### src/rtl/mem_arbiter_if.sv
// Bundles the fetch port, the data port and the shared memory port of mem_arbiter.
//   slave  : arbiter view (requests and memory response in, completions and memory request out)
//   master : environment view (requesters plus memory model)
// Fetch:  if_req, if_addr -> if_ready, if_rdata
// Data:   d_req, d_we, d_addr, d_wdata -> d_ready, d_rdata
// Memory: mem_valid, mem_we, mem_addr, mem_wdata -> mem_ack, mem_rdata
// Status: err (timeout, valid with a ready pulse), busy (arbiter not idle)
interface mem_arbiter_if;
    logic        if_req;
    logic [31:0] if_addr;
    logic        if_ready;
    logic [31:0] if_rdata;

    logic        d_req;
    logic        d_we;
    logic [31:0] d_addr;
    logic [31:0] d_wdata;
    logic        d_ready;
    logic [31:0] d_rdata;

    logic        mem_valid;
    logic        mem_we;
    logic [31:0] mem_addr;
    logic [31:0] mem_wdata;
    logic        mem_ack;
    logic [31:0] mem_rdata;

    logic        err;
    logic        busy;

    modport slave (
        input  if_req, if_addr, d_req, d_we, d_addr, d_wdata, mem_ack, mem_rdata,
        output if_ready, if_rdata, d_ready, d_rdata, mem_valid, mem_we, mem_addr, mem_wdata,
        output err, busy
    );

    modport master (
        output if_req, if_addr, d_req, d_we, d_addr, d_wdata, mem_ack, mem_rdata,
        input  if_ready, if_rdata, d_ready, d_rdata, mem_valid, mem_we, mem_addr, mem_wdata,
        input  err, busy
    );
endinterface

### src/rtl/mem_arbiter.sv
// Two-requester arbiter (instruction fetch and data) in front of a single memory port.
// Data wins ties unless fetch has been passed over STARVE_LIMIT times in a row; a memory
// access that sees no mem_ack for MAX_WAIT busy cycles completes with err set and rdata 0.
// Ports:
//   clk   : rising-edge clock
//   reset : asynchronous, active-low reset
//   bus   : mem_arbiter_if.slave carrying fetch, data, memory and status signals
module mem_arbiter #(
    parameter int unsigned MAX_WAIT     = 15,
    parameter int unsigned STARVE_LIMIT = 4
) (
    input logic          clk,
    input logic          reset,
    mem_arbiter_if.slave bus
);

    typedef enum logic [1:0] {StIdle, StBusyIf, StBusyD, StResp} state_e;

    // Timeout fires in the busy cycle whose count is MAX_WAIT-1, giving MAX_WAIT busy cycles.
    localparam logic [7:0] WaitLast  = 8'(MAX_WAIT - 1);
    localparam logic [3:0] StarveMax = 4'(STARVE_LIMIT);

    state_e      state_q, state_d;
    logic [3:0]  starve_q, starve_d;
    logic [7:0]  wait_q, wait_d;
    logic [31:0] addr_q, addr_d;
    logic        we_q, we_d;
    logic [31:0] wdata_q, wdata_d;
    logic        sel_data_q, sel_data_d;  // 1: data side holds the grant
    logic        err_q, err_d;
    logic [31:0] if_rdata_q, if_rdata_d;
    logic [31:0] d_rdata_q, d_rdata_d;

    always_comb begin
        state_d    = state_q;
        starve_d   = starve_q;
        wait_d     = wait_q;
        addr_d     = addr_q;
        we_d       = we_q;
        wdata_d    = wdata_q;
        sel_data_d = sel_data_q;
        err_d      = err_q;
        if_rdata_d = if_rdata_q;
        d_rdata_d  = d_rdata_q;

        unique case (state_q)
            StIdle: begin
                err_d  = 1'b0;
                wait_d = '0;
                if (bus.d_req && !(bus.if_req && starve_q == StarveMax)) begin
                    state_d    = StBusyD;
                    sel_data_d = 1'b1;
                    addr_d     = bus.d_addr;
                    we_d       = bus.d_we;
                    wdata_d    = bus.d_wdata;
                    // Count only grants that actually passed over a waiting fetch.
                    if (bus.if_req && starve_q != 4'hf) begin
                        starve_d = starve_q + 4'd1;
                    end
                end else if (bus.if_req) begin
                    state_d    = StBusyIf;
                    sel_data_d = 1'b0;
                    addr_d     = bus.if_addr;
                    we_d       = 1'b0;
                    wdata_d    = '0;
                    starve_d   = '0;
                end
            end
            StBusyIf, StBusyD: begin
                if (bus.mem_ack) begin
                    state_d = StResp;
                    err_d   = 1'b0;
                    if (state_q == StBusyD) begin
                        d_rdata_d = we_q ? '0 : bus.mem_rdata;
                    end else begin
                        if_rdata_d = bus.mem_rdata;
                    end
                end else if (wait_q == WaitLast) begin
                    state_d = StResp;
                    err_d   = 1'b1;
                    if (state_q == StBusyD) begin
                        d_rdata_d = '0;
                    end else begin
                        if_rdata_d = '0;
                    end
                end else begin
                    wait_d = wait_q + 8'd1;
                end
            end
            StResp: begin
                state_d = StIdle;
            end
        endcase
    end

    always_ff @(posedge clk or negedge reset) begin
        if (!reset) begin
            state_q    <= StIdle;
            starve_q   <= '0;
            wait_q     <= '0;
            addr_q     <= '0;
            we_q       <= 1'b0;
            wdata_q    <= '0;
            sel_data_q <= 1'b0;
            err_q      <= 1'b0;
            if_rdata_q <= '0;
            d_rdata_q  <= '0;
        end else begin
            state_q    <= state_d;
            starve_q   <= starve_d;
            wait_q     <= wait_d;
            addr_q     <= addr_d;
            we_q       <= we_d;
            wdata_q    <= wdata_d;
            sel_data_q <= sel_data_d;
            err_q      <= err_d;
            if_rdata_q <= if_rdata_d;
            d_rdata_q  <= d_rdata_d;
        end
    end

    // All outputs derive from registered state only, so requester inputs cannot disturb them.
    logic in_busy_if, in_busy_d, in_resp;
    assign in_busy_if = (state_q == StBusyIf);
    assign in_busy_d  = (state_q == StBusyD);
    assign in_resp    = (state_q == StResp);

    assign bus.busy      = (state_q != StIdle);
    assign bus.mem_valid = in_busy_if | in_busy_d;
    assign bus.mem_we    = in_busy_d & we_q;
    assign bus.mem_addr  = (in_busy_if | in_busy_d) ? addr_q : '0;
    assign bus.mem_wdata = in_busy_d ? wdata_q : '0;
    assign bus.if_ready  = in_resp & ~sel_data_q;
    assign bus.d_ready   = in_resp & sel_data_q;
    assign bus.err       = in_resp & err_q;
    assign bus.if_rdata  = if_rdata_q;
    assign bus.d_rdata   = d_rdata_q;

endmodule
### src/flat_wrapper.sv
// flat-port wrapper written by rule: the top's interface ports become plain ports
module mem_arbiter_flat 
#(
    parameter int unsigned MAX_WAIT     = 15,
    parameter int unsigned STARVE_LIMIT = 4
)
  (clk, reset, bus_if_req, bus_if_addr, bus_d_req, bus_d_we, bus_d_addr, bus_d_wdata, bus_mem_ack, bus_mem_rdata, bus_if_ready, bus_if_rdata, bus_d_ready, bus_d_rdata, bus_mem_valid, bus_mem_we, bus_mem_addr, bus_mem_wdata, bus_err, bus_busy);
  mem_arbiter_if bus_i ();
  input logic clk;
  input logic reset;
  input wire logic [$bits(bus_i.if_req)-1:0] bus_if_req;
  input wire logic [$bits(bus_i.if_addr)-1:0] bus_if_addr;
  input wire logic [$bits(bus_i.d_req)-1:0] bus_d_req;
  input wire logic [$bits(bus_i.d_we)-1:0] bus_d_we;
  input wire logic [$bits(bus_i.d_addr)-1:0] bus_d_addr;
  input wire logic [$bits(bus_i.d_wdata)-1:0] bus_d_wdata;
  input wire logic [$bits(bus_i.mem_ack)-1:0] bus_mem_ack;
  input wire logic [$bits(bus_i.mem_rdata)-1:0] bus_mem_rdata;
  output wire logic [$bits(bus_i.if_ready)-1:0] bus_if_ready;
  output wire logic [$bits(bus_i.if_rdata)-1:0] bus_if_rdata;
  output wire logic [$bits(bus_i.d_ready)-1:0] bus_d_ready;
  output wire logic [$bits(bus_i.d_rdata)-1:0] bus_d_rdata;
  output wire logic [$bits(bus_i.mem_valid)-1:0] bus_mem_valid;
  output wire logic [$bits(bus_i.mem_we)-1:0] bus_mem_we;
  output wire logic [$bits(bus_i.mem_addr)-1:0] bus_mem_addr;
  output wire logic [$bits(bus_i.mem_wdata)-1:0] bus_mem_wdata;
  output wire logic [$bits(bus_i.err)-1:0] bus_err;
  output wire logic [$bits(bus_i.busy)-1:0] bus_busy;
  assign bus_i.if_req = bus_if_req;
  assign bus_i.if_addr = bus_if_addr;
  assign bus_i.d_req = bus_d_req;
  assign bus_i.d_we = bus_d_we;
  assign bus_i.d_addr = bus_d_addr;
  assign bus_i.d_wdata = bus_d_wdata;
  assign bus_i.mem_ack = bus_mem_ack;
  assign bus_i.mem_rdata = bus_mem_rdata;
  assign bus_if_ready = bus_i.if_ready;
  assign bus_if_rdata = bus_i.if_rdata;
  assign bus_d_ready = bus_i.d_ready;
  assign bus_d_rdata = bus_i.d_rdata;
  assign bus_mem_valid = bus_i.mem_valid;
  assign bus_mem_we = bus_i.mem_we;
  assign bus_mem_addr = bus_i.mem_addr;
  assign bus_mem_wdata = bus_i.mem_wdata;
  assign bus_err = bus_i.err;
  assign bus_busy = bus_i.busy;
  mem_arbiter #(.MAX_WAIT(MAX_WAIT), .STARVE_LIMIT(STARVE_LIMIT)) u_core (.clk(clk), .reset(reset), .bus(bus_i));
endmodule
### config.mk
export PLATFORM = ihp-sg13g2
export DESIGN_NAME = mem_arbiter_flat
export DESIGN_NICKNAME = d
export VERILOG_FILES = /design/src/rtl/mem_arbiter_if.sv /design/src/rtl/mem_arbiter.sv /design/src/flat_wrapper.sv
export SDC_FILE = /design/constraint.sdc
export NUM_CORES = 1
export LEC_CHECK = 0
export BUFFER_PORTS_ARGS = -buffer_cell sg13g2_buf_2
export CORE_MARGIN = 22
export CORE_UTILIZATION = 51
export DETAILED_ROUTE_END_ITERATION = 16
export PLACE_DENSITY = 0.82
export SKIP_CTS_REPAIR_TIMING = 1
export SYNTH_ARGS = -nofsm -noshare
export SYNTH_HDL_FRONTEND = slang
export SYNTH_SLANG_ARGS = --single-unit
### constraint.sdc
create_clock -name clk -period 1.31 [get_ports clk]
set_input_delay 0.0655 -clock clk [delete_from_list [all_inputs] [get_ports clk]]
set_output_delay 0.0655 -clock clk [all_outputs]
set_load 0.05 [all_outputs]
### ihp-sg13g2_excerpts/config.mk
# Some lines of ihp-sg13g2/config.mk
# The design's config.mk overrides what is set with ?=.
export DONT_USE_CELLS += \
sg13g2_lgcp_1 \
sg13g2_sighold \
sg13g2_slgcp_1 \
sg13g2_dfrbp_2
export IO_PLACER_V ?= Metal2
export IO_PLACER_H ?= Metal3
export CORE_MARGIN ?= 17.5
export PLACE_DENSITY ?= 0.65
export MIN_ROUTING_LAYER    ?= Metal2
export MAX_ROUTING_LAYER    ?= Metal5
### ihp-sg13g2_excerpts/tech.lef
# Some lines of ihp-sg13g2/lef/sg13g2_tech.lef
LAYER Metal2
  TYPE ROUTING ;
  DIRECTION VERTICAL ;
  PITCH 0.48 ;
  WIDTH 0.20 ;
END Metal2
LAYER Metal3
  TYPE ROUTING ;
  DIRECTION HORIZONTAL ;
  PITCH 0.42 ;
  WIDTH 0.20 ;
END Metal3
LAYER Metal4
  TYPE ROUTING ;
  DIRECTION VERTICAL ;
  PITCH 0.48 ;
  WIDTH 0.20 ;
END Metal4
LAYER Metal5
  TYPE ROUTING ;
  DIRECTION HORIZONTAL ;
  PITCH 0.42 ;
  WIDTH 0.20 ;
END Metal5
# Some lines of ihp-sg13g2/lef/sg13g2_stdcell.lef
SITE CoreSite
  CLASS CORE ;
  SIZE 0.48 BY 3.78 ;
END CoreSite
### ihp-sg13g2_excerpts/setRC.tcl
# Some lines of ihp-sg13g2/setRC.tcl
# Resistance in kohm and capacitance in pF, per um of wire. Final timing uses extracted values instead.
set_layer_rc -layer Metal2 -resistance 2.53519E-03 -capacitance 1.69121E-04
set_layer_rc -layer Metal3 -resistance 1.54329E-03 -capacitance 1.82832E-04
set_layer_rc -layer Metal4 -resistance 6.31424E-04 -capacitance 1.66454E-04
set_layer_rc -layer Metal5 -resistance 6.84051E-04 -capacitance 8.57431E-05
set_wire_rc -signal -resistance 2.07259E-03 -capacitance 1.73072E-04
set_wire_rc -clock -resistance 2.48603E-03 -capacitance 1.44812E-04
### ihp-sg13g2_excerpts/cells.lib
/* Excerpt of the cell library that the flow read, with its values unchanged. It holds, for a
   selection of cell families, the type with the most total area after synthesis of the first run.
   It also covers part of the worst setup path after layout of the first run. Delay tables are given
   for some arcs of that path, cut to the rows and columns near its slews and loads. Other cells,
   attributes and tables are omitted. */
/* ihp-sg13g2/lib/sg13g2_stdcell_typ_1p20V_25C.lib */
library (sg13g2_stdcell_typ_1p20V_25C) {
  delay_model : table_lookup;
  capacitive_load_unit (1,pf);
  leakage_power_unit : "1pW";
  time_unit : "1ns";
  voltage_unit : "1V";
  input_threshold_pct_fall : 50;
  input_threshold_pct_rise : 50;
  nom_temperature : 25;
  nom_voltage : 1.2;
  output_threshold_pct_fall : 50;
  output_threshold_pct_rise : 50;
  slew_lower_threshold_pct_fall : 20;
  slew_lower_threshold_pct_rise : 20;
  slew_upper_threshold_pct_fall : 80;
  slew_upper_threshold_pct_rise : 80;
  operating_conditions (sg13g2_stdcell_typ_1p20V_25C) {
    process : 1;
    temperature : 25;
    voltage : 1.2;
  }
  lu_table_template (TIMING_DELAY_7x7ds1) {
    variable_1 : input_net_transition;
    variable_2 : total_output_net_capacitance;
  }
  cell (sg13g2_a21o_1) {
    area : 12.7008;
    cell_leakage_power : 158.296;
    pin (X) {
      direction : "output";
      function : "((A1*A2)+B1)";
      max_capacitance : 0.3;
    }
    pin (A1) {
      direction : "input";
      capacitance : 0.00271758;
      rise_capacitance : 0.00270998;
      fall_capacitance : 0.00272519;
    }
    pin (A2) {
      direction : "input";
      capacitance : 0.00280734;
      rise_capacitance : 0.00285139;
      fall_capacitance : 0.00276328;
    }
    pin (B1) {
      direction : "input";
      capacitance : 0.00263163;
      rise_capacitance : 0.00269596;
      fall_capacitance : 0.00256731;
    }
  }
  cell (sg13g2_and2_1) {
    area : 9.072;
    cell_leakage_power : 137.61;
    pin (X) {
      direction : "output";
      function : "(A*B)";
      max_capacitance : 0.3;
      timing () {
        related_pin : "B";
        timing_sense : positive_unate;
        timing_type : combinational;
        cell_rise (TIMING_DELAY_7x7ds1) {
          index_1 ("0.0186, 0.0966, 0.174");
          index_2 ("0.001, 0.0234, 0.039");
          values ( \
            "0.0708644, 0.139707, 0.183297", \
            "0.101782, 0.171414, 0.21506", \
            "0.12286, 0.19369, 0.237393" \
          );
        }
      }
    }
    pin (A) {
      direction : "input";
      capacitance : 0.00254256;
      rise_capacitance : 0.00254437;
      fall_capacitance : 0.00254074;
    }
    pin (B) {
      direction : "input";
      capacitance : 0.00253612;
      rise_capacitance : 0.0025895;
      fall_capacitance : 0.00248274;
    }
  }
  cell (sg13g2_buf_16) {
    area : 45.36;
    pin (X) {
      direction : "output";
      function : "A";
      max_capacitance : 4.8;
      timing () {
        related_pin : "A";
        timing_sense : positive_unate;
        timing_type : combinational;
        cell_rise (TIMING_DELAY_7x7ds1) {
          index_1 ("0.0186, 0.0966");
          index_2 ("0.001, 0.3744");
          values ( \
            "0.0559696, 0.129942", \
            "0.09361, 0.168776" \
          );
        }
      }
    }
    pin (A) {
      direction : "input";
      capacitance : 0.0170499;
      rise_capacitance : 0.0173358;
      fall_capacitance : 0.016764;
    }
  }
  cell (sg13g2_buf_8) {
    area : 23.5872;
    pin (X) {
      direction : "output";
      function : "A";
      max_capacitance : 2.4;
      timing () {
        related_pin : "A";
        timing_sense : positive_unate;
        timing_type : combinational;
        cell_rise (TIMING_DELAY_7x7ds1) {
          index_1 ("0.0186, 0.0966");
          index_2 ("0.001, 0.1872");
          values ( \
            "0.0558704, 0.128711", \
            "0.0936785, 0.167695" \
          );
        }
      }
    }
    pin (A) {
      direction : "input";
      capacitance : 0.00856578;
      rise_capacitance : 0.00870885;
      fall_capacitance : 0.00842272;
    }
  }
  cell (sg13g2_dfrbpq_1) {
    area : 48.9888;
    cell_leakage_power : 510.516;
    pin (Q) {
      direction : "output";
      function : "IQ";
      max_capacitance : 0.3;
    }
    pin (CLK) {
      direction : "input";
      capacitance : 0.00276968;
      rise_capacitance : 0.00296935;
      fall_capacitance : 0.00253673;
    }
    pin (D) {
      direction : "input";
      capacitance : 0.00141962;
      rise_capacitance : 0.00140953;
      fall_capacitance : 0.00142972;
    }
    pin (RESET_B) {
      direction : "input";
      capacitance : 0.00508666;
      rise_capacitance : 0.00509659;
      fall_capacitance : 0.00507838;
    }
    ff (IQ,IQN) {
      clear : "RESET_B'";
      clocked_on : "CLK";
      next_state : "D";
    }
  }
  cell (sg13g2_dfrbpq_2) {
    area : 50.8032;
    pin (Q) {
      direction : "output";
      function : "IQ";
      max_capacitance : 0.6;
      timing () {
        related_pin : "CLK";
        timing_sense : non_unate;
        timing_type : rising_edge;
        cell_rise (TIMING_DELAY_7x7ds1) {
          index_1 ("0.0186, 0.0966, 0.174");
          index_2 ("0.001, 0.0468");
          values ( \
            "0.167479, 0.239245", \
            "0.205028, 0.276785", \
            "0.230715, 0.302456" \
          );
        }
      }
    }
    pin (CLK) {
      direction : "input";
      capacitance : 0.00277906;
      rise_capacitance : 0.00297907;
      fall_capacitance : 0.00254571;
    }
    pin (D) {
      direction : "input";
      capacitance : 0.00142328;
      rise_capacitance : 0.00141333;
      fall_capacitance : 0.00143324;
    }
    pin (RESET_B) {
      direction : "input";
      capacitance : 0.00513072;
      rise_capacitance : 0.00514108;
      fall_capacitance : 0.00512209;
    }
    ff (IQ,IQN) {
      clear : "RESET_B'";
      clocked_on : "CLK";
      next_state : "D";
    }
  }
  cell (sg13g2_inv_4) {
    area : 10.8864;
    pin (Y) {
      direction : "output";
      function : "!(A)";
      max_capacitance : 1.2;
      timing () {
        related_pin : "A";
        timing_sense : negative_unate;
        timing_type : combinational;
        cell_fall (TIMING_DELAY_7x7ds1) {
          index_1 ("0.0186, 0.0966");
          index_2 ("0.001, 0.0936, 0.156");
          values ( \
            "0.0162646, 0.0721143, 0.106943", \
            "0.0319803, 0.117677, 0.155566" \
          );
        }
      }
    }
    pin (A) {
      direction : "input";
      capacitance : 0.0112211;
      rise_capacitance : 0.0114223;
      fall_capacitance : 0.0110198;
    }
  }
  cell (sg13g2_nand2_1) {
    area : 7.2576;
    cell_leakage_power : 81.2456;
    pin (Y) {
      direction : "output";
      function : "!(A*B)";
      max_capacitance : 0.3;
    }
    pin (A) {
      direction : "input";
      capacitance : 0.00288593;
      rise_capacitance : 0.00292764;
      fall_capacitance : 0.00284422;
    }
    pin (B) {
      direction : "input";
      capacitance : 0.00297812;
      rise_capacitance : 0.00309603;
      fall_capacitance : 0.0028602;
    }
  }
  cell (sg13g2_nor2_2) {
    area : 10.8864;
    pin (Y) {
      direction : "output";
      function : "!(A+B)";
      max_capacitance : 0.3;
      timing () {
        related_pin : "A";
        timing_sense : negative_unate;
        timing_type : combinational;
        cell_rise (TIMING_DELAY_7x7ds1) {
          index_1 ("0.0186, 0.0966");
          index_2 ("0.001, 0.0234");
          values ( \
            "0.0393946, 0.106203", \
            "0.0627281, 0.136898" \
          );
        }
      }
    }
    pin (A) {
      direction : "input";
      capacitance : 0.00580332;
      rise_capacitance : 0.0057576;
      fall_capacitance : 0.00584904;
    }
    pin (B) {
      direction : "input";
      capacitance : 0.00560432;
      rise_capacitance : 0.00575112;
      fall_capacitance : 0.00545751;
    }
  }
  cell (sg13g2_o21ai_1) {
    area : 9.072;
    cell_leakage_power : 126.64;
    pin (Y) {
      direction : "output";
      function : "!((A1+A2)*B1)";
      max_capacitance : 0.3;
    }
    pin (A1) {
      direction : "input";
      capacitance : 0.00337155;
      rise_capacitance : 0.00346418;
      fall_capacitance : 0.00327892;
    }
    pin (A2) {
      direction : "input";
      capacitance : 0.0033406;
      rise_capacitance : 0.00352754;
      fall_capacitance : 0.00315366;
    }
    pin (B1) {
      direction : "input";
      capacitance : 0.00320963;
      rise_capacitance : 0.00329962;
      fall_capacitance : 0.00311964;
    }
  }
  cell (sg13g2_or2_2) {
    area : 10.8864;
    pin (X) {
      direction : "output";
      function : "(A+B)";
      max_capacitance : 0.6;
      timing () {
        related_pin : "B";
        timing_sense : positive_unate;
        timing_type : combinational;
        cell_rise (TIMING_DELAY_7x7ds1) {
          index_1 ("0.0186, 0.0966");
          index_2 ("0.001, 0.0468");
          values ( \
            "0.0626715, 0.1338", \
            "0.102294, 0.174421" \
          );
        }
      }
    }
    pin (A) {
      direction : "input";
      capacitance : 0.00245609;
      rise_capacitance : 0.00244437;
      fall_capacitance : 0.00246782;
    }
    pin (B) {
      direction : "input";
      capacitance : 0.00228363;
      rise_capacitance : 0.00233603;
      fall_capacitance : 0.00223122;
    }
  }
}
# Word level (Yosys, flattened, before mapping)
# Index checks and enable logic that the tools add are counted.
# totals
register_bits,145
inputBits,134
output_inout_bits,134
elab_cells,79
# classes
addsub,2
n_eq_ne,11
n_mux,32
bitwise_logic,7
n_reduce_logical,17
# ops
op,n
$mux 32,15
$mux 8,2
$pmux 8 s2,1
$mux 4,3
$reduce_and 3->1,4
$add 8x1->8 const B,1
$eq 8x4->1 const B,1
$mux 2,4
$reduce_bool 2->1,4
$ne 2x2->1 const B,3
$ne 3x2->1 const B,2
$pmux 2 s3,1
$reduce_and 2->1,3
$mux 1,5
$add 4x1->4 const B,1
$and 1x1->1,4
$eq 2x2->1 const B,2
$eq 4x3->1 const B,1
$ne 4x4->1 const B,1
$logic_and 1x1->1,3
$eq 2x1->1 const B,1
$logic_not 2->1,1
$not 1->1,2
$pmux 1 s2,1
3 further kinds,3

# Longest topological paths before layout
# Gate-level depths: netlist of the first run.
# depth
ltp_word,6
ltp_mapped,8
mapped_depth_nobuf,5

# Worst setup path before layout of the first run
# OpenSTA, ideal clock, no wires.
# synth_path
kind,reg-to-output
from,register u_core.state_q[1]
to,output port bus_mem_addr[22]
t_arrival_ns,1.093
required_ns,1.245
setup_slack_ns,0.152
path_stages_with_launch,9
n_path_buf,4
path_cell_list,dfrbpq_1 buf_4 inv_1 nor2_1 buf_2 or2_1 buf_2 buf_2 and2_1
# synth_between
elab_chain_cells,3
# synth_rtl
item,line_no,source
start: declaration,mem_arbiter.sv:23,"state_e state_q, state_d;"
start signal: assignment,mem_arbiter.sv:98,state_q <= StIdle;
start signal: assignment,mem_arbiter.sv:109,state_q <= state_d;
$eq 2x1->1 or $eq 2x2->1 (tied branches),"mem_arbiter.sv:124, mem_arbiter.sv:125",
$or 1x1->1 (*),--,
named net bus_mem_valid,flat_wrapper.sv:23,output wire logic [$bits(bus_i.mem_valid)-1:0] bus_mem_valid;
$mux 32 (*),mem_arbiter.sv:131,assign bus.mem_addr = (in_busy_if | in_busy_d) ? addr_q : '0;
end: declaration,flat_wrapper.sv:25,output wire logic [$bits(bus_i.mem_addr)-1:0] bus_mem_addr;
# The timed path passes the listed nets; every way through them passes the cells marked *.

# Worst setup path in the final report of the first run
# layout_path
from,register u_core.state_q[1]
to,output port bus_mem_addr[24]
# layout_between
elab_chain_cells,3
# layout_rtl
item,line_no
$eq 2x1->1 or $eq 2x2->1 (tied branches),"mem_arbiter.sv:124, mem_arbiter.sv:125"
$or 1x1->1 (*),mem_arbiter.sv:131
$mux 32 (*),mem_arbiter.sv:131
# Mark *: on every way between the ends. The rest lies on a longest branch, timed or not.

# Cells and area after synthesis of the first run, for the excerpt's cell types
# synth_cells_by_type
cell_type,n,total_area_um2
dfrbpq_1,145,7103.4
and2_1,133,1206.6
o21ai_1,112,1016.1
a21o_1,65,825.6
nand2_1,40,290.3
buf_8,6,141.5
other types (19),232,2128.8
total,733,12712.2

# Worst setup path after layout of the first run, arc by arc
# With extracted wires. A load is pins plus wire; the timer also models wire resistance, so a delay can differ from the table's value at that load.
# layout_path_start
kind,reg-to-output
launch_clk_at_ns,0.3633
# layout_path_arcs
cell_type,pins,edges,input_wire_delay_ns,in_slew_ns,load_cap_pF,arc_delay_ns,t_out_ns
dfrbpq_2,CLK to Q,rise to rise,0.0000,0.0244,0.0315,0.2180,0.5813
inv_4,A to Y,rise to fall,0.0002,0.0746,0.0246,0.0470,0.6285
nor2_2,A to Y,fall to rise,0.0003,0.0333,0.0139,0.0830,0.7117
or2_2,B to X,rise to rise,0.0001,0.0775,0.0201,0.1224,0.8342
buf_16,A to X,rise to rise,0.0002,0.0533,0.1046,0.0913,0.9257
buf_8,A to X,rise to rise,0.0013,0.0397,0.0334,0.0786,1.0056
and2_1,B to X,rise to rise,0.0008,0.0300,0.0191,0.1309,1.1373
buf_8,A to X,rise to rise,0.0005,0.0880,0.0575,0.1110,1.2488
# layout_capture
t_arrival_ns,1.2508
required_ns,1.2445
setup_slack_ns,-0.0062

==> results of run 1 <==
## area by class of cell
class / count / area, sq um
sequential: 145 / 7107
fill: 817 / 4462
timing repair buffer: 518 / 6247
inverter: 43 / 239.5
clock inverter: 15 / 81.65
multi-input combinational: 481 / 4759
clock buffer: 49 / 1504
## Yosys cell counts
library cell    n
and4_1          1
a21o_1         65
a221oi_1        2
nor4_2          2
a22oi_1        35
and2_1        133
nor2b_1         6
a21oi_1        13
buf_8           6
and3_1         33
buf_4           4
nand2_1        40
nor4_1          1
nand3_1         6
nand2b_1        3
or3_2           3
buf_2          22
o21ai_1       112
inv_1          43
nand4_1         1
dfrbpq_1      145
buf_1          32
or2_1           1
nor3_1          9
nor2_1         15
## layer usage
| layer | share of wire | vias up | track usage |
|---|---|---|---|
| Metal5 | 0.00030 | - | 0 |
| Metal4 | 0.083 | 3 | 0.0007524 |
| Metal3 | 0.37 | 426 | 0.1526 |
| Metal2 | 0.54 | 3657 | 0.2666 |
| Metal1 | - | 3624 | - |
## state kept, by name, summed over array words and instances (netlist names)
name and flops:
u_core.addr_q 32, u_core.bus.d_rdata 32, u_core.bus.if_rdata 32, u_core.err_q 1
u_core.sel_data_q 1, u_core.starve_q 4, u_core.state_q 2, u_core.wait_q 8
u_core.wdata_q 32, u_core.we_q 1
## path summary, 6_finish.rpt
kind                                          endpoint                from  slack [ns]  depth (start not counted)
worst min-delay path                  u_core.addr_q[9]       bus_d_addr[9]      -0.006                          4
worst max-delay path                  bus_mem_addr[24]   u_core.state_q[1]      -0.006                          7
min in group asynchronous            u_core.wdata_q[1]               reset        0.11                          2
worst min register to register      u_core.wdata_q[20]  u_core.wdata_q[20]        0.28                          2
worst max register to register       u_core.addr_q[23]  u_core.starve_q[2]        0.02                          6
max in group asynchronous       u_core.bus.d_rdata[27]               reset        0.80                          3
## where the power goes
| group | switching [uW] | internal (uW) |
|---|---|---|
| registers | 757 | 8740 |
| clock network | 1590 | 3650 |
| logic | 5910 | 4040 |
| total | 8250 | 16400 |
## cell families after synthesis
family / Yosys count / synth area share
AO/OA/AOI/OAI: 227 / 0.1863
buffers and inverters: 107 / 0.06808
flip-flops: 145 / 0.5588
AND/OR/NAND/NOR: 254 / 0.1868
## worst max-delay path, delay by kind of cell, from the launching register on
family | cells | cell delay [ns]
buf+inv | 4 | 0.33
simple gates | 3 | 0.33
flops | 1 | 0.22
## per-stage QoR
step,setup TNS (ns),hold slack [ns],std cells,instance area (sq um),total power [uW]
after floorplan,0,0.1625,733,12710,14880
after global placement,0,0.2411,1060,15510,17330
after detailed placement,0,0.2428,1061,15510,17510
after CTS,-19.11,-0.1458,1125,17100,22760
after global routing,-2.119,-0.01521,1251,19940,25580
final,-0.006251,-0.005969,1251,19940,24680
==> results.ini, run 1 <==
[synth]
synth_top_area_frac=0.5588
postSynthCellCount=733
syn-num-nets=867
yosys_warnings=1
avgSynthCellArea_sq_um=17.34
ys_top_cells_by_area=dfrbpq_1 (56%), and2_1 (9.5%), o21ai_1 (8.0%)
synth-seq-cells=145
netlist.top_cell.by_area=dfrbpq_1
yosysSeqAreaShare=0.5588
syn-cell-area_sq_mm=0.01271
ys_types=25

[grt]
grt_util_all_layers=0.1017
first_global_vias=6736
grt-ovfl-total=0
antenna_found_initial=0
grt_pass1_wl_um=47930
grt_max_degree=17

[route]
drc=0
num_vias=7710
metal3WireLength_um=14820
dr_wl_metal4_um=3306
drtIter0Drc=531
ant_nets=0
drt-total-wl_um=39780
wire_per_inst_um=31.80
metal2_length_um=21650
drt_first_pass_iters=4
viasPerCell=6.163

[die]
die_w_um=201.9
die_h_um=201.9
floorplan.tapcells=0
ios=268
rows=41
initial_core_util=0.5210
fp.coreArea_sq_mm=0.02440
die_area_sq_mm=0.04076

[sta]
max_slew.worst_pin.slew_ns=0.3701
hold_violations=1
clock-skew-final_ns=0.005521
timing.final.crit_period_ns=1.316
fin_hold_ws_ns=-0.005969
drv_fanout=1
slew_violations=0
setup_violations=1
max_freq_ghz=0.7597
rsz0062_at_grt=yes
finalWorstSetupSlack_ns=-0.006251
fin_crit_sh=1.005
relSlewSlack=0.8524

[cells_and_area]
final_nets=1372
synthToLayoutAreaGrowth_pct=56.83
utilization=0.8171
final_cell_mix=buf_2 (226), dfrbpq_1 (143), and2_1 (132)
antenna_cells=0
drive_gt1_frac=0.2942
final_common_cell=buf_2

[setup_path]
max_stage_delay_ns=0.22
crit_required_ns=1.24
cp_max_fo=8
arrival_ns=1.25
crit_path_cell_trace=inv_4 > nor2_2 > or2_2 > buf_16 > buf_8 > and2_1 > buf_8
worstSetupEndpointType=output port
critPathKind=flip-flop to output port
path_common_cell=buf_8
cp_slowest_cell=dfrbpq_2
cp-start-kind=flip-flop

[hold_path]
min_path_type=input port to flip-flop

[clocking]
cts_sinks=145
cts_max_path_buffers=3
numCtsBuffers=49
cts-root-buf=buf_8
cts_tree=done
path_clk_slew_ns=0.03
h-tree-depth=5
clock_latency_ns=0.37

[outcome]
run_status=finished with violations
violations=negative hold slack, max-fanout violations, negative setup slack

[placed_design]
place_ws_ns=0.05896
portBuffers=267
hpwl_um=25350
place_congestion=0.5731

[pwr]
power.density_mw_per_mm2=1238
power_leakage_uw=0.5130
peakVddDrop_mv=13.85

[flow_run]
drv_cap=0

Note: power is estimated with default switching activity, not from simulation.
==> run 2: changes to the inputs <==
GPL_TIMING_DRIVEN = 0   (was not set)
==> run 2 against run 1 <==
The flow finishes with violations (max-fanout violations, negative setup slack); global-route usage is 0.67 points higher; power is 6.8% higher; maximum frequency is 13% lower; cell count is 3.2% higher; register-to-register slack worse by 0.08 ns; critical path type unchanged; largest cell class is now non-clock buffers; highest routed layer unchanged.
==> results.ini, run 2 (same netlist as run 1, synthesis figures left out) <==
[placed_design]
place_congestion=0.5743  ; +0.21%
portBuffers=265  ; -0.75%
hpwl_um=27060  ; +6.7%

[setup_path]
cp_num_cells=10  ; +3
worst_r2r_path_depth=8  ; +2
max_stage_delay_ns=0.20  ; -0.02 ns
path_common_cell=buf_8
critPathLaunch=u_core.state_q[1]
r2r_start=u_core.state_q[1]
crit_path_end=bus_mem_addr[10]
worstSetupEndpointType=output port
arrival_ns=1.46  ; +0.21 ns
ff2ff_setup_slack_ns=-0.06  ; -0.08 ns
crit_buf_inv=7  ; +3
cp_slowest_cell=dfrbpq_2
critPathKind=flip-flop to output port
reg2reg_to=u_core.starve_q[0]
crit_family=buffers and inverters
crit_path_cell_trace=buf_8 > inv_8 > nor2_2 > buf_8 > or2_1 > buf_8 > buf_8 > buf_16 > and2_1 > buf_8
cp-start-kind=flip-flop
crit_required_ns=1.24  ; about the same
cp_max_fo=8  ; unchanged

[die]
floorplan.tapcells=0  ; unchanged
die_h_um=201.9  ; unchanged
die_area_sq_mm=0.04076  ; unchanged
rows=41  ; unchanged
die_w_um=201.9  ; unchanged
ios=268  ; unchanged
initial_core_util=0.5210  ; unchanged
fp.coreArea_sq_mm=0.02440  ; unchanged

[cells_and_area]
ff_latch_area_sq_mm=0.007116  ; +0.13%
final_nets=1412  ; +2.9%
antenna_cells=0  ; unchanged
drive_gt1_frac=0.3153  ; +0.02109
final_cell_mix=buf_2 (239), dfrbpq_1 (138), and2_1 (132)
multi_input_comb_area_sq_mm=0.004754  ; -0.11%
final_common_cell=buf_2
synthToLayoutAreaGrowth_pct=65.13
nFillCells=695  ; -15%
utilization=0.8604  ; +0.04328

[sta]
max_freq_ghz=0.6574  ; -13%
max_slew.worst_pin.slew_ns=0.3268  ; -0.04329 ns
drv_fanout=1  ; unchanged
hold_violations=0  ; -1
timing.final.crit_period_ns=1.521  ; +0.2048 ns
tns_ns=-6.726  ; -6.720 ns
fin_crit_sh=1.161  ; +0.1563
finalWorstSetupSlack_ns=-0.2110  ; -0.2048 ns
fin_hold_ws_ns=0.02427  ; +0.03024 ns
setup_violations=74  ; +73
rsz0062_at_grt=yes
relSlewSlack=0.8697  ; +0.01727
slew_violations=0  ; unchanged
clock-skew-final_ns=0.008624  ; +0.003104 ns

[route]
drt_first_pass_iters=5  ; +1
ant_nets=0  ; unchanged
drtIter0Drc=663  ; +25%
drc=0  ; unchanged
viasPerCell=6.426  ; +4.3%
drt-total-wl_um=46300  ; +16%
wire_per_inst_um=35.86  ; +13%
num_vias=8296  ; +7.6%

[outcome]
run_status=finished with violations
violations=max-fanout violations, negative setup slack

[clocking]
numCtsBuffers=49  ; unchanged
cts-root-buf=buf_8
cts_tree=done
clock_latency_ns=0.37  ; about the same
path_clk_slew_ns=0.03  ; about the same
cts_max_path_buffers=3  ; unchanged
cts_sinks=145  ; unchanged
h-tree-depth=5  ; unchanged

[pwr]
p_sw_frac=0.3414  ; +0.007098
total_power_uw=26360  ; +6.8%
power_leakage_uw=0.4881  ; -4.9%
clkPwrFrac=0.203  ; -0.009
switching_power_uw=9001  ; +9.1%
seqPwrFrac=0.361  ; -0.024
peakVddDrop_mv=22.08  ; +59%
power.density_mw_per_mm2=1256  ; +1.4%
p_int_uw=17360  ; +5.7%
power_frac_comb=0.437  ; +0.034

[grt]
grt_pass1_wl_um=50390  ; +5.1%
first_global_vias=6891  ; +2.3%
antenna_found_initial=0  ; unchanged
grt_util_all_layers=0.1084  ; +0.006706
grt_max_degree=17  ; unchanged
grt-ovfl-total=0  ; unchanged

[hold_path]
min_path_type=input port to flip-flop

[flow_run]
drv_cap=0  ; unchanged

-- run 2: cell count changes in the layout (fill, tap and decap cells not counted), sizes merged --
cell	before	now
buf	448	483
dlygate4sd3	119	124
-- run 2: how the worst min path moves through the flow --
stage | slack, ns | cells past startpoint | startpoint | end
finish | 0.02 | 4 | bus_d_addr[27] | u_core.addr_q[27]
global route | 0.006 | 4 | bus_d_addr[17] | u_core.addr_q[17]
CTS | -0.15 | 3 | bus_d_wdata[7] | u_core.wdata_q[7]
detailed placement | 0.24 | 3 | bus_d_wdata[29] | u_core.wdata_q[29]
global placement | 0.24 | 3 | bus_d_wdata[28] | u_core.wdata_q[28]
floorplan | 0.16 | 0 | reset | u_core.addr_q[0]
-- run 2: worst reg2reg max path, delay by kind of cell, from the launching register on --
family | cells | stage delay [ns]
DFF | 1 | 0.19
AOI/OAI and AO/OA | 1 | 0.13
buffers and inverters | 4 | 0.39
and+or+nand+nor | 3 | 0.54
-- run 2: power by group through the flow --
stage          clock network (uW)  logic [uW]  registers [uW]
5_1_grt                      5530       12000            9620
6_report                     5340       11500            9510
4_1_cts                      5240        8400            9360
2_1_floorplan                   0        4250           10600
3_5_place_dp                    0        8380            9380
3_3_place_gp                    0        7920            9380
-- run 2: layout make-up --
cell class	instances	area share
Clock buffer	49	0.07164
Multi-Input combinational cell	481	0.2264
Buffer	60	0.03751
Inverter	43	0.01175
Clock inverter	15	0.003889
Timing Repair Buffer	498	0.3098
Sequential cell	145	0.3390
-- run 2: routing by layer --
layer / global-route usage / routed length [um] / share of wire
Metal5: 0 / 44 / 0.00095
Metal4: 0.001612 / 4440 / 0.096
Metal3: 0.1725 / 17670 / 0.38
Metal2: 0.2707 / 24150 / 0.52
-- run 2: through the flow --
step | setup slack, ns | cell area, sq um | std cells
floorplan | 0.1516 | 12710 | 733
global placement | -0.7923 | 15120 | 998
detailed placement | -0.3744 | 15680 | 1076
CTS | -0.7113 | 17270 | 1140
global route | -0.2799 | 20990 | 1291
finish | -0.2110 | 20990 | 1291
==> run 3: changes to the inputs <==
ABC_AREA = 1   (was not set)
==> run 3 against run 2 <==
The flow still finishes with violations (max-fanout violations, negative setup slack); sequential share of layout area down 0.22 points; power up 1.4%; register-to-register slack worse by 0.13 ns; global-route usage up 0.38 points; non-clock buffer count down 15; clock skew about the same; first-iteration DRC count up 56%; area after synthesis up 0.76%; synthesized cell count up 11%; utilization down 0.078 points; highest routed layer unchanged.
==> results.ini, run 3 <==
[route]
num_vias=9060  ; +9.2%
wire_per_inst_um=38.41  ; +7.1%
drtIter0Drc=1032  ; +56%
ant_nets=0  ; unchanged
viasPerCell=6.647  ; +3.4%
drc=0  ; unchanged
drt-total-wl_um=52350  ; +13%
drt_first_pass_iters=5  ; unchanged

[grt]
grt-ovfl-total=0  ; unchanged
grt_max_degree=17  ; unchanged
grt_pass1_wl_um=51740  ; +2.7%
first_global_vias=7036  ; +2.1%
antenna_found_initial=0  ; unchanged
grt_util_all_layers=0.1122  ; +0.003809

[synth]
yosysSeqAreaShare=0.5545  ; -0.004251
netlist_top_cells_count=o21ai_1 (165), dfrbpq_1 (145), inv_1 (115), nand2_1 (101), nor2b_1 (68)
syn-cell-area_sq_mm=0.01281  ; +0.76%
ys_types=23  ; -8.0%
postSynthCellCount=811  ; +11%
synthFlopType=dfrbpq_1
ys_top_cells_by_area=dfrbpq_1 (55%), o21ai_1 (12%), nand2_1 (5.7%)
yosys_warnings=1  ; unchanged
syn-num-nets=945  ; +9.0%
avgSynthCellArea_sq_um=15.79  ; -8.9%
netlist.top_cell.by_area=dfrbpq_1
synth.most_common_cell=o21ai_1
synth-seq-cells=145  ; unchanged
synth_top_area_frac=0.5545  ; -0.004251

[sta]
relSlewSlack=0.8706  ; +0.0009200
slew_violations=0  ; unchanged
finalWorstSetupSlack_ns=-0.2066  ; +0.004403 ns
rsz0062_at_grt=yes
fin_crit_sh=1.158  ; -0.003361
drv_fanout=1  ; unchanged
max_freq_ghz=0.6594  ; +0.29%
fin_hold_ws_ns=0.003281  ; -0.02099 ns
clock-skew-final_ns=0.008914  ; +0.0002894 ns
max_slew.worst_pin.slew_ns=0.3245  ; -0.002306 ns
setup_violations=86  ; +16%
timing.final.crit_period_ns=1.517  ; -0.004403 ns
hold_violations=0  ; unchanged

[die]
die_area_sq_mm=0.04100  ; +0.60%
die_h_um=202.5  ; +0.30%
initial_core_util=0.5218  ; +0.0007594
rows=41  ; unchanged
die_w_um=202.5  ; +0.30%
ios=268  ; unchanged
fp.coreArea_sq_mm=0.02455  ; +0.61%
floorplan.tapcells=0  ; unchanged

[pwr]
seqPwrFrac=0.355  ; -0.006
p_int_uw=17210  ; -0.88%
power_frac_comb=0.441  ; +0.004
clkPwrFrac=0.204  ; about the same
power.density_mw_per_mm2=1267  ; +0.88%
peakVddDrop_mv=17.62  ; -20%
p_sw_frac=0.3563  ; +0.01484
switching_power_uw=9524  ; +5.8%
power_leakage_uw=0.4983  ; +2.1%

[placed_design]
place_congestion=0.6489  ; +13%
portBuffers=267  ; +0.75%
hpwl_um=27670  ; +2.2%
place_area_sq_mm=0.01578  ; +0.64%

[setup_path]
worstSetupEndpointType=flip-flop
critPathKind=input port to flip-flop
reg2reg_to=u_core.addr_q[26]
worst_r2r_path_depth=13  ; +5
crit_required_ns=1.54  ; +0.30 ns
cp-start-kind=input port
r2r_start=u_core.state_q[0]
cp_max_fo=8  ; unchanged
ff2ff_setup_slack_ns=-0.19  ; -0.13 ns
arrival_ns=1.75  ; +0.29 ns

[cells_and_area]
drive_gt1_frac=0.3309  ; +0.01563
synthToLayoutAreaGrowth_pct=64.75
final_cell_mix=buf_2 (239), o21ai_1 (165), dfrbpq_1 (143)
final_nets=1484  ; +5.1%
antenna_cells=0  ; unchanged
final_common_cell=buf_2
final_area_sq_mm=0.02110  ; +0.52%

[clocking]
cts_tree=done
cts_max_path_buffers=3  ; unchanged
numCtsBuffers=49  ; unchanged
clock_latency_ns=0.38  ; about the same
cts_sinks=145  ; unchanged
h-tree-depth=5  ; unchanged
path_clk_slew_ns=0.03  ; about the same
cts-root-buf=buf_8

[hold_path]
min_path_type=input port to flip-flop
min_path_cells=4  ; unchanged
hold_start=bus_if_addr[1]
hold_path_end=u_core.addr_q[1]

[outcome]
violations=max-fanout violations, negative setup slack
run_status=finished with violations

[flow_run]
drv_cap=0  ; unchanged

[run 3: changes by cell type after synthesis, sizes merged, moves of 53 or more]
| cell | before | now |
|---|---|---|
| o21ai | 112 | 165 |
| a21o | 65 | 0 |
| nand2 | 40 | 105 |
| inv | 43 | 120 |
| and2 | 133 | 1 |
| nor2b | 6 | 68 |
[run 3: cell families (layout without fill, tap and decap cells)]
logic type | Yosys count | in the layout | synth area share
DFF | 145 | 145 | 0.5545
xor gates and xnor gates | 2 | 2 | 0.002266
AOI/OAI and AO/OA | 173 | 173 | 0.1227
buffers and inverters | 175 | 727 | 0.1064
and+or+nand+nor | 316 | 316 | 0.2142
[run 3: power groups by stage]
stage / Sequential, uW / Combinational (uW) / Clock [uW]
global placement: 9250 / 7930 / 0
finish: 9480 / 11800 / 5450
floorplan: 10600 / 4210 / 0
global route: 9580 / 12300 / 5640
detailed placement: 9260 / 8330 / 0
CTS: 9250 / 8380 / 5290
[run 3: metrics by stage]
| step | utilization | total power, uW | setup WS (ns) | instances | TNS (ns) |
|---|---|---|---|---|---|
| CTS | 0.7075 | 22930 | -0.7041 | 1218 | -46.78 |
| global placement | 0.6205 | 17180 | -0.7711 | 1078 | -104.30 |
| floorplan | - | 14810 | 0.1733 | 811 | 0 |
| global route | 0.8596 | 27470 | -0.2226 | 1363 | -14.41 |
| finish | 0.8596 | 26730 | -0.2066 | 1363 | -5.856 |
| detailed placement | 0.6429 | 17600 | -0.5351 | 1154 | -26.00 |
[run 3: critical path, stage by stage]
cell and delay [ns]:
dlygate4sd3_1 0.41, buf_2 0.12, inv_2 0.05, nor2_1 0.07
nand3_1 0.11, nand2_2 0.08, buf_1 0.08, buf_1 0.13
buf_1 0.23, nand2b_1 0.16, o21ai_1 0.11, o21ai_1 0.14
[run 3: worst max path at each step]
| stage | from | to | slack [ns] | depth (start not counted) |
|---|---|---|---|---|
| after global placement | reset | u_core.bus.if_rdata[3] | -0.77 | 1 |
| final | bus_if_req | u_core.addr_q[27] | -0.21 | 12 |
| after detailed placement | u_core.state_q[0] | u_core.addr_q[28] | -0.54 | 12 |
| after floorplan | u_core.state_q[0] | bus_mem_addr[10] | 0.17 | 7 |
| after global routing | u_core.state_q[0] | u_core.addr_q[26] | -0.22 | 13 |
| after CTS | u_core.state_q[0] | bus_mem_addr[16] | -0.70 | 11 |
[run 3: layout make-up]
type	instances	area (sq um)
flip-flops and latches	145	7107
repair buffers	490	6403
multi-input cells	491	4521
fillers	656	3446
clock buffers	49	1504
plain buffers	53	818.3
inverters	120	667.7
clock inverters	15	81.65
[run 3: per-layer routing]
layer	vias to the layer above	global-route usage	routed length [um]
Metal5	-	0	82
Metal4	17	0	7496
Metal3	846	0.1842	20290
Metal2	4381	0.2745	24480
Metal1	3816	-	-
